## src/rtl/program_loader_if.sv

```systemverilog
// program_loader_if: byte-stream input and instruction-memory load port.
// The loader side uses the master modport (it drives in_ready and the
// memory write port); the stream source / memory side uses slave.
interface program_loader_if #(
  parameter int INSTR_W = 13,
  parameter int ADDR_W  = 4
);
  logic [7:0]         in_data;
  logic               in_valid;
  logic               in_ready;
  logic [INSTR_W-1:0] instr_out;
  logic [ADDR_W-1:0]  instr_addr;
  logic               instr_we;

  modport master (
    input  in_data, in_valid,
    output in_ready, instr_out, instr_addr, instr_we
  );

  modport slave (
    output in_data, in_valid,
    input  in_ready, instr_out, instr_addr, instr_we
  );
endinterface

```

## src/rtl/program_loader.sv

```systemverilog
// program_loader: receives a framed byte stream (header N, then N x {lo, hi}
// instruction bytes), writes the assembled words into instruction memory at
// addresses 0..N-1 and holds the processor in reset until a well-formed
// program has been fully written.
// Optional feature: define PROGRAM_LOADER_CHECKSUM_EN to require a trailing
// checksum byte (8-bit sum of header and data bytes) before release.
module program_loader #(
  parameter int INSTR_W = 13,
  parameter int ADDR_W  = 4,
  parameter int DEPTH   = 16
) (
  input  logic             clk,
  input  logic             reset,
  input  logic             start,
  program_loader_if.master bus,
  output logic             cpu_reset,
  output logic             done,
  output logic             error
);

  // Counter is one bit wider than the address so it can hold N = DEPTH.
  localparam int         CW      = ADDR_W + 1;
  localparam int         HW      = INSTR_W - 8;
  localparam logic [8:0] DEPTH_B = 9'(DEPTH);

`ifdef PROGRAM_LOADER_CHECKSUM_EN
  typedef enum logic [2:0] {
    S_IDLE, S_HDR, S_LO, S_HI, S_WRITE, S_CHK, S_DONE, S_ERROR
  } state_t;
`else
  typedef enum logic [2:0] {
    S_IDLE, S_HDR, S_LO, S_HI, S_WRITE, S_DONE, S_ERROR
  } state_t;
`endif

  state_t          state_q, state_d;
  logic [CW-1:0]   n_q;
  logic [CW-1:0]   cnt_q;
  logic [7:0]      lo_q;
  logic            xfer;
  logic            start_go;
  logic            hdr_bad;
  logic            hi_bad;
  logic            last_word;
  logic            rx_next;

`ifdef PROGRAM_LOADER_CHECKSUM_EN
  logic [7:0]      sum_q;
  logic            ck_ok;
  assign ck_ok = (bus.in_data == sum_q);
`endif

  assign xfer      = bus.in_valid && bus.in_ready;
  assign start_go  = start && (state_q == S_IDLE || state_q == S_DONE ||
                               state_q == S_ERROR);
  assign hdr_bad   = (bus.in_data == 8'd0) || ({1'b0, bus.in_data} > DEPTH_B);
  assign hi_bad    = |bus.in_data[7:HW];
  assign last_word = ((cnt_q + CW'(1)) == n_q);

  // Next-state logic; byte-receiving states only advance on a transfer.
  always_comb begin
    state_d = state_q;
    case (state_q)
      S_IDLE, S_DONE, S_ERROR: if (start) state_d = S_HDR;
      S_HDR:   if (xfer) state_d = hdr_bad ? S_ERROR : S_LO;
      S_LO:    if (xfer) state_d = S_HI;
      S_HI:    if (xfer) state_d = hi_bad ? S_ERROR : S_WRITE;
`ifdef PROGRAM_LOADER_CHECKSUM_EN
      S_WRITE: state_d = last_word ? S_CHK : S_LO;
      S_CHK:   if (xfer) state_d = ck_ok ? S_DONE : S_ERROR;
`else
      S_WRITE: state_d = last_word ? S_DONE : S_LO;
`endif
      default: state_d = S_IDLE;
    endcase
  end

  // Whether the upcoming state accepts stream bytes.
  always_comb begin
    rx_next = 1'b0;
    case (state_d)
      S_HDR, S_LO, S_HI: rx_next = 1'b1;
`ifdef PROGRAM_LOADER_CHECKSUM_EN
      S_CHK:             rx_next = 1'b1;
`endif
      default:           rx_next = 1'b0;
    endcase
  end

  // State register plus status outputs registered from the next state so
  // they change on the same edge as the state they describe.
  always_ff @(posedge clk or posedge reset) begin
    if (reset) begin
      state_q      <= S_IDLE;
      bus.in_ready <= 1'b0;
      bus.instr_we <= 1'b0;
      cpu_reset    <= 1'b1;
      done         <= 1'b0;
      error        <= 1'b0;
    end else begin
      state_q      <= state_d;
      bus.in_ready <= rx_next;
      bus.instr_we <= (state_d == S_WRITE);
      cpu_reset    <= (state_d != S_DONE);
      done         <= (state_d == S_DONE);
      error        <= (state_d == S_ERROR);
    end
  end

  // Word assembly, word counter and the registered memory write port.
  always_ff @(posedge clk or posedge reset) begin
    if (reset) begin
      n_q            <= '0;
      cnt_q          <= '0;
      lo_q           <= '0;
      bus.instr_out  <= '0;
      bus.instr_addr <= '0;
    end else begin
      if (start_go)
        cnt_q <= '0;
      // A good header never exceeds DEPTH, so it fits the counter width.
      if (state_q == S_HDR && xfer && !hdr_bad)
        n_q <= bus.in_data[CW-1:0];
      if (state_q == S_LO && xfer)
        lo_q <= bus.in_data;
      // A malformed high byte must not disturb the write port.
      if (state_q == S_HI && xfer && !hi_bad) begin
        bus.instr_out  <= {bus.in_data[HW-1:0], lo_q};
        bus.instr_addr <= cnt_q[ADDR_W-1:0];
      end
      if (state_q == S_WRITE && !last_word)
        cnt_q <= cnt_q + CW'(1);
    end
  end

`ifdef PROGRAM_LOADER_CHECKSUM_EN
  // Running mod-256 sum of header and data bytes, restarted with each load.
  always_ff @(posedge clk or posedge reset) begin
    if (reset)
      sum_q <= '0;
    else if (start_go)
      sum_q <= '0;
    else if (xfer && (state_q == S_HDR || state_q == S_LO || state_q == S_HI))
      sum_q <= sum_q + bus.in_data;
  end
`endif

endmodule

```

## src/flat_wrapper.sv

```systemverilog
// flat-port wrapper written by rule: the top's interface ports become plain ports
module program_loader_flat 
#(
  parameter int INSTR_W = 13,
  parameter int ADDR_W  = 4,
  parameter int DEPTH   = 16
)
  (clk, reset, start, cpu_reset, done, error, bus_in_data, bus_in_valid, bus_in_ready, bus_instr_out, bus_instr_addr, bus_instr_we);
  program_loader_if #(.INSTR_W(INSTR_W), .ADDR_W(ADDR_W)) bus_i ();
  input  logic clk;
  input  logic reset;
  input  logic start;
  output logic cpu_reset;
  output logic done;
  output logic error;
  input wire logic [$bits(bus_i.in_data)-1:0] bus_in_data;
  input wire logic [$bits(bus_i.in_valid)-1:0] bus_in_valid;
  output wire logic [$bits(bus_i.in_ready)-1:0] bus_in_ready;
  output wire logic [$bits(bus_i.instr_out)-1:0] bus_instr_out;
  output wire logic [$bits(bus_i.instr_addr)-1:0] bus_instr_addr;
  output wire logic [$bits(bus_i.instr_we)-1:0] bus_instr_we;
  assign bus_i.in_data = bus_in_data;
  assign bus_i.in_valid = bus_in_valid;
  assign bus_in_ready = bus_i.in_ready;
  assign bus_instr_out = bus_i.instr_out;
  assign bus_instr_addr = bus_i.instr_addr;
  assign bus_instr_we = bus_i.instr_we;
  program_loader #(.INSTR_W(INSTR_W), .ADDR_W(ADDR_W), .DEPTH(DEPTH)) u_core (.clk(clk), .reset(reset), .start(start), .bus(bus_i), .cpu_reset(cpu_reset), .done(done), .error(error));
endmodule
```

## config.mk

```make
export PLATFORM = asap7
export DESIGN_NAME = program_loader_flat
export DESIGN_NICKNAME = d
export VERILOG_FILES = /design/src/rtl/program_loader_if.sv /design/src/rtl/program_loader.sv /design/src/flat_wrapper.sv
export SDC_FILE = /design/constraint.sdc
export NUM_CORES = 1
export LEC_CHECK = 0
export ABC_AREA = 1
export BUFFER_PORTS_ARGS = -buffer_cell BUFx2_ASAP7_75t_R
export CAP_MARGIN = 10
export CORE_MARGIN = 2
export CORE_UTILIZATION = 54
export CORNER = BC
export CTS_BUF_LIST = BUFx8_ASAP7_75t_R
export CTS_CLUSTER_DIAMETER = 10
export DETAILED_ROUTE_END_ITERATION = 7
export PLACE_DENSITY = 0.83
export SYNTH_ARGS = -nofsm -noshare
export SYNTH_HDL_FRONTEND = slang
export SYNTH_SLANG_ARGS = --single-unit
```

## constraint.sdc

```tcl
# times in ps, capacitances in fF
create_clock -name clk -period 175 [get_ports clk]
set_input_delay 35 -clock clk [delete_from_list [all_inputs] [get_ports clk]]
set_output_delay 35 -clock clk [all_outputs]
set_load 0.5 [all_outputs]
```

==> flow_metrics.py, run 1 <==
metrics = {
    "final_layout": {
        "fillers": 312,
        "stdcell_count": 438,
        "drive_above_1_share": 0.313,
        "diodes": 0,
        "area_delta_synth_final_pct": 29.6,
        "seqCellArea_sq_um": 16.3,
        "nets": 391,
        "finalInstanceArea_sq_um": 46.7,
        "utilization": 0.737,
        "multi_input_area_sq_um": 16.8,
    },
    "clock_tree": {
        "root_buffer": "BUFx8",
        "cts.sinks": 43,
        "htree_num_levels": 2,
        "insertion_delay_ps": 37,
        "cts_tree": "done",
        "cts_max_path_buffers": 2,
        "cts.clk_slew.worst_paths_ps": 14,
        "cts_made_buffers": 5,
    },
    "worst_setup_path": {
        "worstPathMaxFanout": 5,
        "r2r_end": "u_core.cnt_q[3]",
        "crit_path_end_kind": "register",
        "r2r_cells": 10,
        "critPathKind": "reg2reg",
        "rrSetupSlack_ps": -34,
        "required_ps": 197,
        "worst_r2r_startpoint": "u_core.cnt_q[1]",
        "arrival_ps": 231,
        "cp-start-kind": "register",
    },
    "min_path": {
        "hold_path.class": "in2async",
    },
    "yosys": {
        "synth.area.top_cells": "DFFASRHQNx1 45%, NOR2x1 10%, AO21x1 7.8%",
        "synth.distinct_cells": 29,
        "syn-cell-area_sq_um": 36.1,
        "synth_top_area_cell": "DFFASRHQNx1",
        "yosysWarningCount": 1,
        "netlist_instances": 262,
        "netlist.area_leader.share": 0.452,
        "synth_seq_cells": 43,
        "avgSynthCellArea_sq_um": 0.138,
        "seq_area_frac_synth": 0.452,
    },
    "sta": {
        "slew_headroom": 0.825,
        "timing.final.crit_share": 1.19,
        "fmax_ghz": 4.79,
        "hold_viol_final": 0,
        "slew_viol_final": 0,
        "rsz0062_at_grt": "yes",
        "fin_crit_ps": 209,
        "setup_viol": 13,
        "finClkSkew_ps": 2.04,
        "worst_slack_ps": -33.8,
        "worst_pin_slew_ps": 55.9,
    },
    "run_status": {
        "status": "finished, violations left",
        "failed_checks": "negative setup slack",
    },
    "power_and_ir_drop": {
        "powerDensity_nw_per_um2": 37000,
        "p_total_w": 0.00173,
        "ir_drop_mv": 8.39,
        "p_leak_nw": 26.0,
    },
    "routing": {
        "drt_iter0_drc": 63,
        "vias": 2500,
        "post_drt_wl_per_cell_microns": 1.53,
        "routed_wl_microns": 672,
        "drc": 0,
        "ant_nets": 0,
        "dr.pass1.iters": 3,
        "viasPerCell": 5.71,
    },
    "placed_design": {
        "placed_area_sq_um": 44.4,
        "pre_cts_ws_ps": -32.2,
        "dp_hpwl_microns": 519,
        "routabilityCongestion": 0.575,
        "place_inst": 420,
        "portBuffers": 33,
    },
    "die": {
        "initial_core_util": 0.569,
        "rows": 29,
        "chipHeight_microns": 12.2,
        "core_area_sq_um": 63.4,
        "die_area_sq_um": 148,
        "io_pins": 34,
        "die_w_microns": 12.2,
    },
    "grt": {
        "grt_max_degree": 43,
        "grt_pass1_wl_microns": 1100,
        "grt.overflow.total": 0,
        "grt_pass1_vias": 2423,
        "track_usage": 0.0556,
    },
    "run": {
        "drv_cap": 0,
    },
}
## through the flow
stage	hold WS (ps)	setup TNS [ps]
after global routing	6.28	-476
after detailed placement	37.2	-385
final	6.07	-390
after CTS	6.13	-365
after floorplan	37.9	-224
after global placement	36.8	-328
## power by group
part / internal [W] / switching (W) / leakage (nW)
sequential: 0.000490 / 0.0000802 / 4.63
combinational: 0.000418 / 0.000466 / 20.5
clock: 0.000139 / 0.000134 / 0.924
## cell usage after synthesis
cell type	number
AND2x2	2
AND3x1	5
AND4x1	1
AO21x1	32
AOI21x1	8
BUFx12f	1
BUFx2	5
BUFx3	1
BUFx6f	2
DFFASRHQNx1	43
INVx1	48
INVx2	3
INVx3	2
INVx4	1
NAND2x1	22
NAND2x2	6
NAND3x1	7
NAND3x2	2
NOR2x1	42
NOR2x2	4
NOR3x1	2
OA21x2	1
OAI21x1	13
OR2x2	1
OR4x1	2
OR5x1	1
TIEHIx1	1
XNOR2x2	1
XOR2x2	3
## state kept, by name (all words and copies together), names as in the netlist
register and flops:
u_core.bus.in_ready 1, u_core.cnt_q 5, u_core.state_q 3, u_core.bus.instr_addr 4, u_core.lo_q 8, u_core.done 1
u_core.n_q 5, u_core.cpu_reset 1, u_core.bus.instr_out 13, u_core.bus.instr_we 1, u_core.error 1
## per-layer routing
metal	track usage	routed length [microns]	vias up
M6	0	0	0
M4	0.0207	56	26
M3	0.119	347	116
M2	0.110	240	1368
M1	-	-	990
M7	0	0	-
M5	0.0202	28	0
## placed cells by master, fill, tap and decap left out, types with 5 or more instances in the layout
| cell type | count |
|---|---|
| AO21x1 | 32 |
| AOI21x1 | 8 |
| BUFx2 | 35 |
| BUFx3 | 36 |
| BUFx6f | 5 |
| BUFx8 | 5 |
| DFFASRHQNx1 | 43 |
| INVx1 | 45 |
| INVx2 | 7 |
| NAND2x1 | 19 |
| NAND2x2 | 9 |
| NAND3x1 | 7 |
| NOR2x1 | 42 |
| OAI21x1 | 13 |
| TIEHIx1 | 43 |
## how the worst max path moves through the flow
stage	start	endpoint	slack, ps	depth (start not counted)
floorplan	u_core.cnt_q[0]	u_core.bus.instr_we	-22	10
global placement	u_core.cnt_q[1]	u_core.cnt_q[2]	-28	10
detailed placement	u_core.cnt_q[2]	u_core.cnt_q[4]	-32	8
CTS	u_core.cnt_q[1]	u_core.cnt_q[4]	-32	10
global route	u_core.cnt_q[1]	u_core.cnt_q[3]	-41	11
finish	u_core.cnt_q[1]	u_core.cnt_q[3]	-34	10
## worst max-delay path: stages (launching register included)
cell	delay (ps)
DFFASRHQNx1	47
BUFx3	22
XOR2x2	30
NOR2x1	9
OAI21x1	11
NOR2x1	11
NAND2x1	12
OAI21x1	16
INVx2	18
NAND2x1	10
OAI21x1	6
## cells by family (layout without fill, tap and decap cells)
group,count (synthesis),after routing,share of synthesized area
DFF,43,43,0.452
buffers and inverters,63,138,0.0975
other,1,43,0.00121
AOI/OAI and AO/OA,54,54,0.148
xor gates and xnor gates,4,4,0.0178
and+or+nand+nor,97,98,0.283
## layout make-up
class                           instances  share of cell area
Multi-Input combinational cell        156               0.359
Sequential cell                        43               0.349
Timing Repair Buffer                   76               0.138
Inverter                               54              0.0546
Tie cell                               43              0.0403
Tap cell                               58              0.0362
Clock buffer                            5              0.0187
Clock inverter                          3             0.00499
## timing repair
item	4_1_cts	5_1_grt
endpoints found under the hold margin	1	0
cloned	0	2
endpoints found under the setup margin	14	23
hold buffers	1	0
pin swaps	11	11
resized for setup	2	2
setup buffers	6	1
Note: power is estimated with default switching activity, not from simulation.
==> inputs of run 2 (changes only) <==
--- a/config.mk
+++ b/config.mk
@@ -15,6 +15,7 @@
 export CTS_CLUSTER_DIAMETER = 10
 export DETAILED_ROUTE_END_ITERATION = 7
 export PLACE_DENSITY = 0.83
+export REMOVE_ABC_BUFFERS = 1
 export SYNTH_ARGS = -nofsm -noshare
 export SYNTH_HDL_FRONTEND = slang
 export SYNTH_SLANG_ARGS = --single-unit
==> flow_metrics.py, run 2 (synthesized netlist as in run 1, its figures left out) <==
metrics = {
    "worst_setup_path": {
        "crit_path_end_kind": "register",
        "worst_r2r_startpoint": "u_core.cnt_q[2]",
        "critPathKind": "reg2reg",
        "arrival_ps": 232,
        "crit_start": "u_core.cnt_q[2]",
        "worstPathMaxFanout": 5,
        "required_ps": 198,
        "cp-start-kind": "register",
    },
    "sta": {
        "setup_viol": 13,
        "slew_headroom": 0.782,
        "finClkSkew_ps": 1.97,
        "timing.final.crit_share": 1.20,
        "hold_viol_final": 0,
        "slew_viol_final": 0,
        "worst_slack_ps": -34.1,
        "fmax_ghz": 4.78,
        "rsz0062_at_grt": "yes",
        "fin_crit_ps": 209,
        "worst_pin_slew_ps": 69.9,
    },
    "run": {
        "drv_cap": 0,
    },
    "min_path": {
        "min_from": "bus_in_data[7]",
        "hold_path.class": "in2reg",
    },
    "placed_design": {
        "routabilityCongestion": 0.550,
        "dp_hpwl_microns": 513,
        "placed_area_sq_um": 44.1,
        "portBuffers": 33,
        "pre_cts_ws_ps": -36.2,
    },
    "power_and_ir_drop": {
        "internal-power_w": 0.00104,
        "ir_drop_mv": 10.8,
        "powerDensity_nw_per_um2": 37200,
        "p_leak_nw": 24.7,
        "p_seq_frac": 0.334,
        "comb_power_share": 0.503,
        "p_total_w": 0.00170,
        "p_sw_frac": 0.386,
        "p_sw_w": 0.000656,
        "clock_power_share": 0.163,
    },
    "final_layout": {
        "final_cell_mix": "47 x INVx1, 43 x DFFASRHQNx1, 43 x TIEHIx1",
        "reg_top3": "u_core.bus.instr_out x13, u_core.lo_q x8",
        "diodes": 0,
        "utilization": 0.720,
        "fillers": 335,
        "drive_above_1_share": 0.280,
        "nets": 383,
        "top_register": "u_core.bus.instr_out",
        "area_delta_synth_final_pct": 26.7,
        "largest_register_ff_count": 13,
        "finalInstanceArea_sq_um": 45.7,
        "layout_commonest_cell": "INVx1",
    },
    "die": {
        "initial_core_util": 0.569,
        "core_area_sq_um": 63.4,
        "io_pins": 34,
        "die_area_sq_um": 148,
        "die_w_microns": 12.2,
        "rows": 29,
        "chipHeight_microns": 12.2,
    },
    "clock_tree": {
        "cts_made_buffers": 5,
        "root_buffer": "BUFx8",
        "cts_tree": "done",
        "insertion_delay_ps": 36,
        "cts_max_path_buffers": 2,
        "cts_hold_buf": 0,
        "cts.clk_slew.worst_paths_ps": 12,
        "htree_num_levels": 2,
        "cts.sinks": 43,
    },
    "routing": {
        "routed_wl_microns": 649,
        "viasPerCell": 5.79,
        "post_drt_wl_per_cell_microns": 1.51,
        "vias": 2482,
        "dr.pass1.iters": 3,
        "drc": 0,
        "ant_nets": 0,
        "drt_iter0_drc": 44,
    },
    "grt": {
        "track_usage": 0.0545,
        "grt_pass1_vias": 2443,
        "grt.overflow.total": 0,
        "grt_pass1_wl_microns": 1080,
        "grt_max_degree": 30,
    },
    "run_status": {
        "failed_checks": "negative setup slack",
        "status": "finished, violations left",
    },
}
-- run 2: worst max-delay path, stage by stage, from the launching register on --
cell and delay, ps:
DFFASRHQNx1 58, INVx2 20, NAND2x2 19, NOR2x2 14, OAI21x1 12, NAND2x1 9
NAND2x1 10, OAI21x1 17, INVx2 18, NAND2x1 10, OAI21x1 6
-- run 2: final timing paths --
kind	depth (start not counted)	endpoint	slack (ps)
setup / recovery	10	u_core.cnt_q[1]	-34
hold / removal	2	u_core.lo_q[7]	13
setup reg to reg	10	u_core.cnt_q[1]	-34
hold reg to reg	2	u_core.bus.instr_addr[1]	48
max in group asynchronous	3	u_core.cnt_q[0]	132
min in group asynchronous	3	u_core.lo_q[7]	15
-- run 2: final cells by class --
| type | instances | area, sq um | share of cell area |
|---|---|---|---|
| sequential | 43 | 16.3 | 0.357 |
| multi-input combinational | 155 | 16.4 | 0.359 |
| inverter | 54 | 2.52 | 0.0552 |
| clock inverter | 1 | 0.0583 | 0.00128 |
| timing repair buffer | 69 | 5.77 | 0.126 |
| clock buffer | 6 | 1.05 | 0.0230 |
| tie | 43 | 1.88 | 0.0412 |
| tap | 58 | 1.69 | 0.0370 |
-- run 2: per-layer routing --
| layer | vias up | track usage | routed length (microns) |
|---|---|---|---|
| M1 | 972 | - | - |
| M5 | 0 | 0.0139 | 21 |
| M2 | 1351 | 0.110 | 228 |
| M6 | 0 | 0 | 0 |
| M3 | 140 | 0.115 | 326 |
| M4 | 19 | 0.0258 | 72 |
| M7 | - | 0 | 0 |
-- run 2: stage by stage --
stage | cells | hold slack (ps) | TNS [ps]
floorplan | 295 | 37.9 | -1331
global placement | 420 | 47.6 | -337
detailed placement | 420 | 47.8 | -400
CTS | 428 | 12.7 | -344
global route | 429 | 12.3 | -475
finish | 429 | 13.1 | -386
-- run 2: power groups by stage --
| stage | combinational, W | sequential, W | clock, W |
|---|---|---|---|
| after floorplan | 0.000587 | 0.000600 | 0 |
| after global placement | 0.000822 | 0.000575 | 0 |
| after detailed placement | 0.000836 | 0.000576 | 0 |
| after CTS | 0.000857 | 0.000569 | 0.000280 |
| after global routing | 0.000895 | 0.000574 | 0.000292 |
| final | 0.000856 | 0.000568 | 0.000277 |
-- run 2: what timing repair did --
action,in CTS,in global routing
endpoints found under the setup margin,14,16
pin swaps,13,13
gates resized for setup,4,0
setup buffers,2,0
gates cloned,0,1
hold endpoints to repair,0,0
==> inputs of run 3 (changes only) <==
--- a/config.mk
+++ b/config.mk
@@ -14,6 +14,7 @@
 export CTS_BUF_LIST = BUFx8_ASAP7_75t_R
 export CTS_CLUSTER_DIAMETER = 10
 export DETAILED_ROUTE_END_ITERATION = 7
+export GPL_TIMING_DRIVEN = 0
 export PLACE_DENSITY = 0.83
 export REMOVE_ABC_BUFFERS = 1
 export SYNTH_ARGS = -nofsm -noshare
==> flow_metrics.py, run 3 (synthesized netlist as in run 1, its figures left out) <==
metrics = {
    "routing": {
        "dr.pass1.iters": 3,
        "drc": 0,
        "drt_iter0_drc": 57,
        "post_drt_wl_per_cell_microns": 1.54,
        "vias": 2437,
        "ant_nets": 0,
        "routed_wl_microns": 644,
        "viasPerCell": 5.84,
    },
    "worst_setup_path": {
        "path_delay_family": "buffers and inverters",
        "rrSetupSlack_ps": -36,
        "critPathKind": "reg2reg",
        "cp-start-kind": "register",
        "worstPathMaxFanout": 7,
        "arrival_ps": 235,
        "slowest_stage": "DFFASRHQNx1",
        "critPathMostFrequentCell": "OAI21x1",
        "crit_path_end_kind": "register",
        "path_buf_inv": 3,
        "required_ps": 199,
        "max_stage_delay_ps": 42,
        "cp.depth": 11,
        "crit_chain": "BUFx6f, BUFx6f, XOR2x2, NOR2x1, OAI21x1, NOR2x1, NAND2x1, OAI21x1, INVx2, NAND2x1, OAI21x1",
        "r2r_cells": 11,
    },
    "clock_tree": {
        "cts.sinks": 43,
        "cts_made_buffers": 5,
        "cts_tree": "done",
        "root_buffer": "BUFx8",
        "cts.clk_slew.worst_paths_ps": 14,
        "cts_max_path_buffers": 2,
        "htree_num_levels": 2,
        "insertion_delay_ps": 38,
    },
    "sta": {
        "fin_crit_ps": 211,
        "rsz0062_at_grt": "yes",
        "fmax_ghz": 4.74,
        "worst_pin_slew_ps": 80.5,
        "finClkSkew_ps": 2.84,
        "timing.final.crit_share": 1.21,
        "setup_viol": 13,
        "worst_slack_ps": -36.0,
        "hold_viol_final": 0,
        "slew_headroom": 0.749,
        "slew_viol_final": 0,
        "finalSetupTns_ps": -390,
    },
    "final_layout": {
        "finalInstanceArea_sq_um": 45.2,
        "drive_above_1_share": 0.270,
        "nets": 370,
        "diodes": 0,
        "top_register": "u_core.bus.instr_out",
        "reg_top3": "u_core.bus.instr_out x13, u_core.lo_q x8",
        "stdcell_count": 417,
        "layout_commonest_cell": "INVx1",
        "area_delta_synth_final_pct": 25.3,
        "final_cell_mix": "47 x INVx1, 43 x DFFASRHQNx1, 43 x TIEHIx1",
        "largest_register_ff_count": 13,
        "utilization": 0.712,
    },
    "die": {
        "core_area_sq_um": 63.4,
        "rows": 29,
        "initial_core_util": 0.569,
        "io_pins": 34,
        "die_area_sq_um": 148,
        "die_w_microns": 12.2,
        "chipHeight_microns": 12.2,
    },
    "run": {
        "drv_cap": 0,
    },
    "placed_design": {
        "place_inst": 388,
        "routabilityCongestion": 0.533,
        "placed_area_sq_um": 41.4,
        "dp_hpwl_microns": 473,
        "pre_cts_ws_ps": -76.1,
        "portBuffers": 33,
    },
    "run_status": {
        "status": "finished, violations left",
        "failed_checks": "negative setup slack",
    },
    "min_path": {
        "hold_path.class": "in2reg",
        "hold_depth": 2,
    },
    "power_and_ir_drop": {
        "p_leak_nw": 23.8,
        "ir_drop_mv": 10.3,
        "powerDensity_nw_per_um2": 37300,
    },
    "grt": {
        "grt_pass1_vias": 2307,
        "gr-usage-m2": 0.113,
        "grt_use_m4": 0.0234,
        "busiest_layer": "M2",
        "grt_pass1_wl_microns": 1060,
        "track_usage": 0.0539,
        "use_m3": 0.111,
        "grt_max_degree": 34,
        "grt.overflow.total": 0,
    },
}
run 3: final cells by class:
cell class	count	area, sq um
clock buffer	5	0.875
clock inverter	3	0.190
fill	344	18.2
inverter	54	2.54
multi-input combinational	156	16.9
sequential	43	16.3
tap	58	1.69
tie	43	1.88
timing repair buffer	55	4.77
run 3: timing repair:
item                                    in CTS  in global routing
endpoints found under the setup margin      43                 35
setup buffers                               17                  3
hold buffers                                 0                  0
gates resized for setup                      9                  3
pin swaps                                   22                  6
cloned                                       0                  1
run 3: where the power goes:
group          internal (W)  total, W  switching [W]
logic              0.000386  0.000836       0.000451
registers          0.000490  0.000580      0.0000904
clock network      0.000136  0.000267       0.000130
total               0.00101   0.00168       0.000671
run 3: worst paths after layout:
kind / start / endpoint
max: u_core.cnt_q[0] / u_core.cnt_q[1]
min: bus_in_data[5] / u_core.lo_q[5]
max in group asynchronous: reset / u_core.cnt_q[1]
min in group asynchronous: reset / u_core.bus.instr_out[4]
max reg2reg: u_core.cnt_q[0] / u_core.cnt_q[1]
min reg2reg: u_core.bus.instr_out[8] / u_core.bus.instr_out[8]
run 3: metrics by stage:
stage / total power [W] / hold slack, ps
after detailed placement: 0.00132 / 47.7
after floorplan: 0.00119 / 37.9
after global placement: 0.00131 / 47.6
after CTS: 0.00167 / 12.3
final: 0.00168 / 12.0
after global routing: 0.00175 / 12.2
run 3: routing by layer:
| metal | wire length, microns | share of wire |
|---|---|---|
| M3 | 324 | 0.50 |
| M5 | 22 | 0.034 |
| M6 | 0 | 0 |
| M4 | 73 | 0.11 |
| M2 | 225 | 0.35 |
| M7 | 0 | 0 |
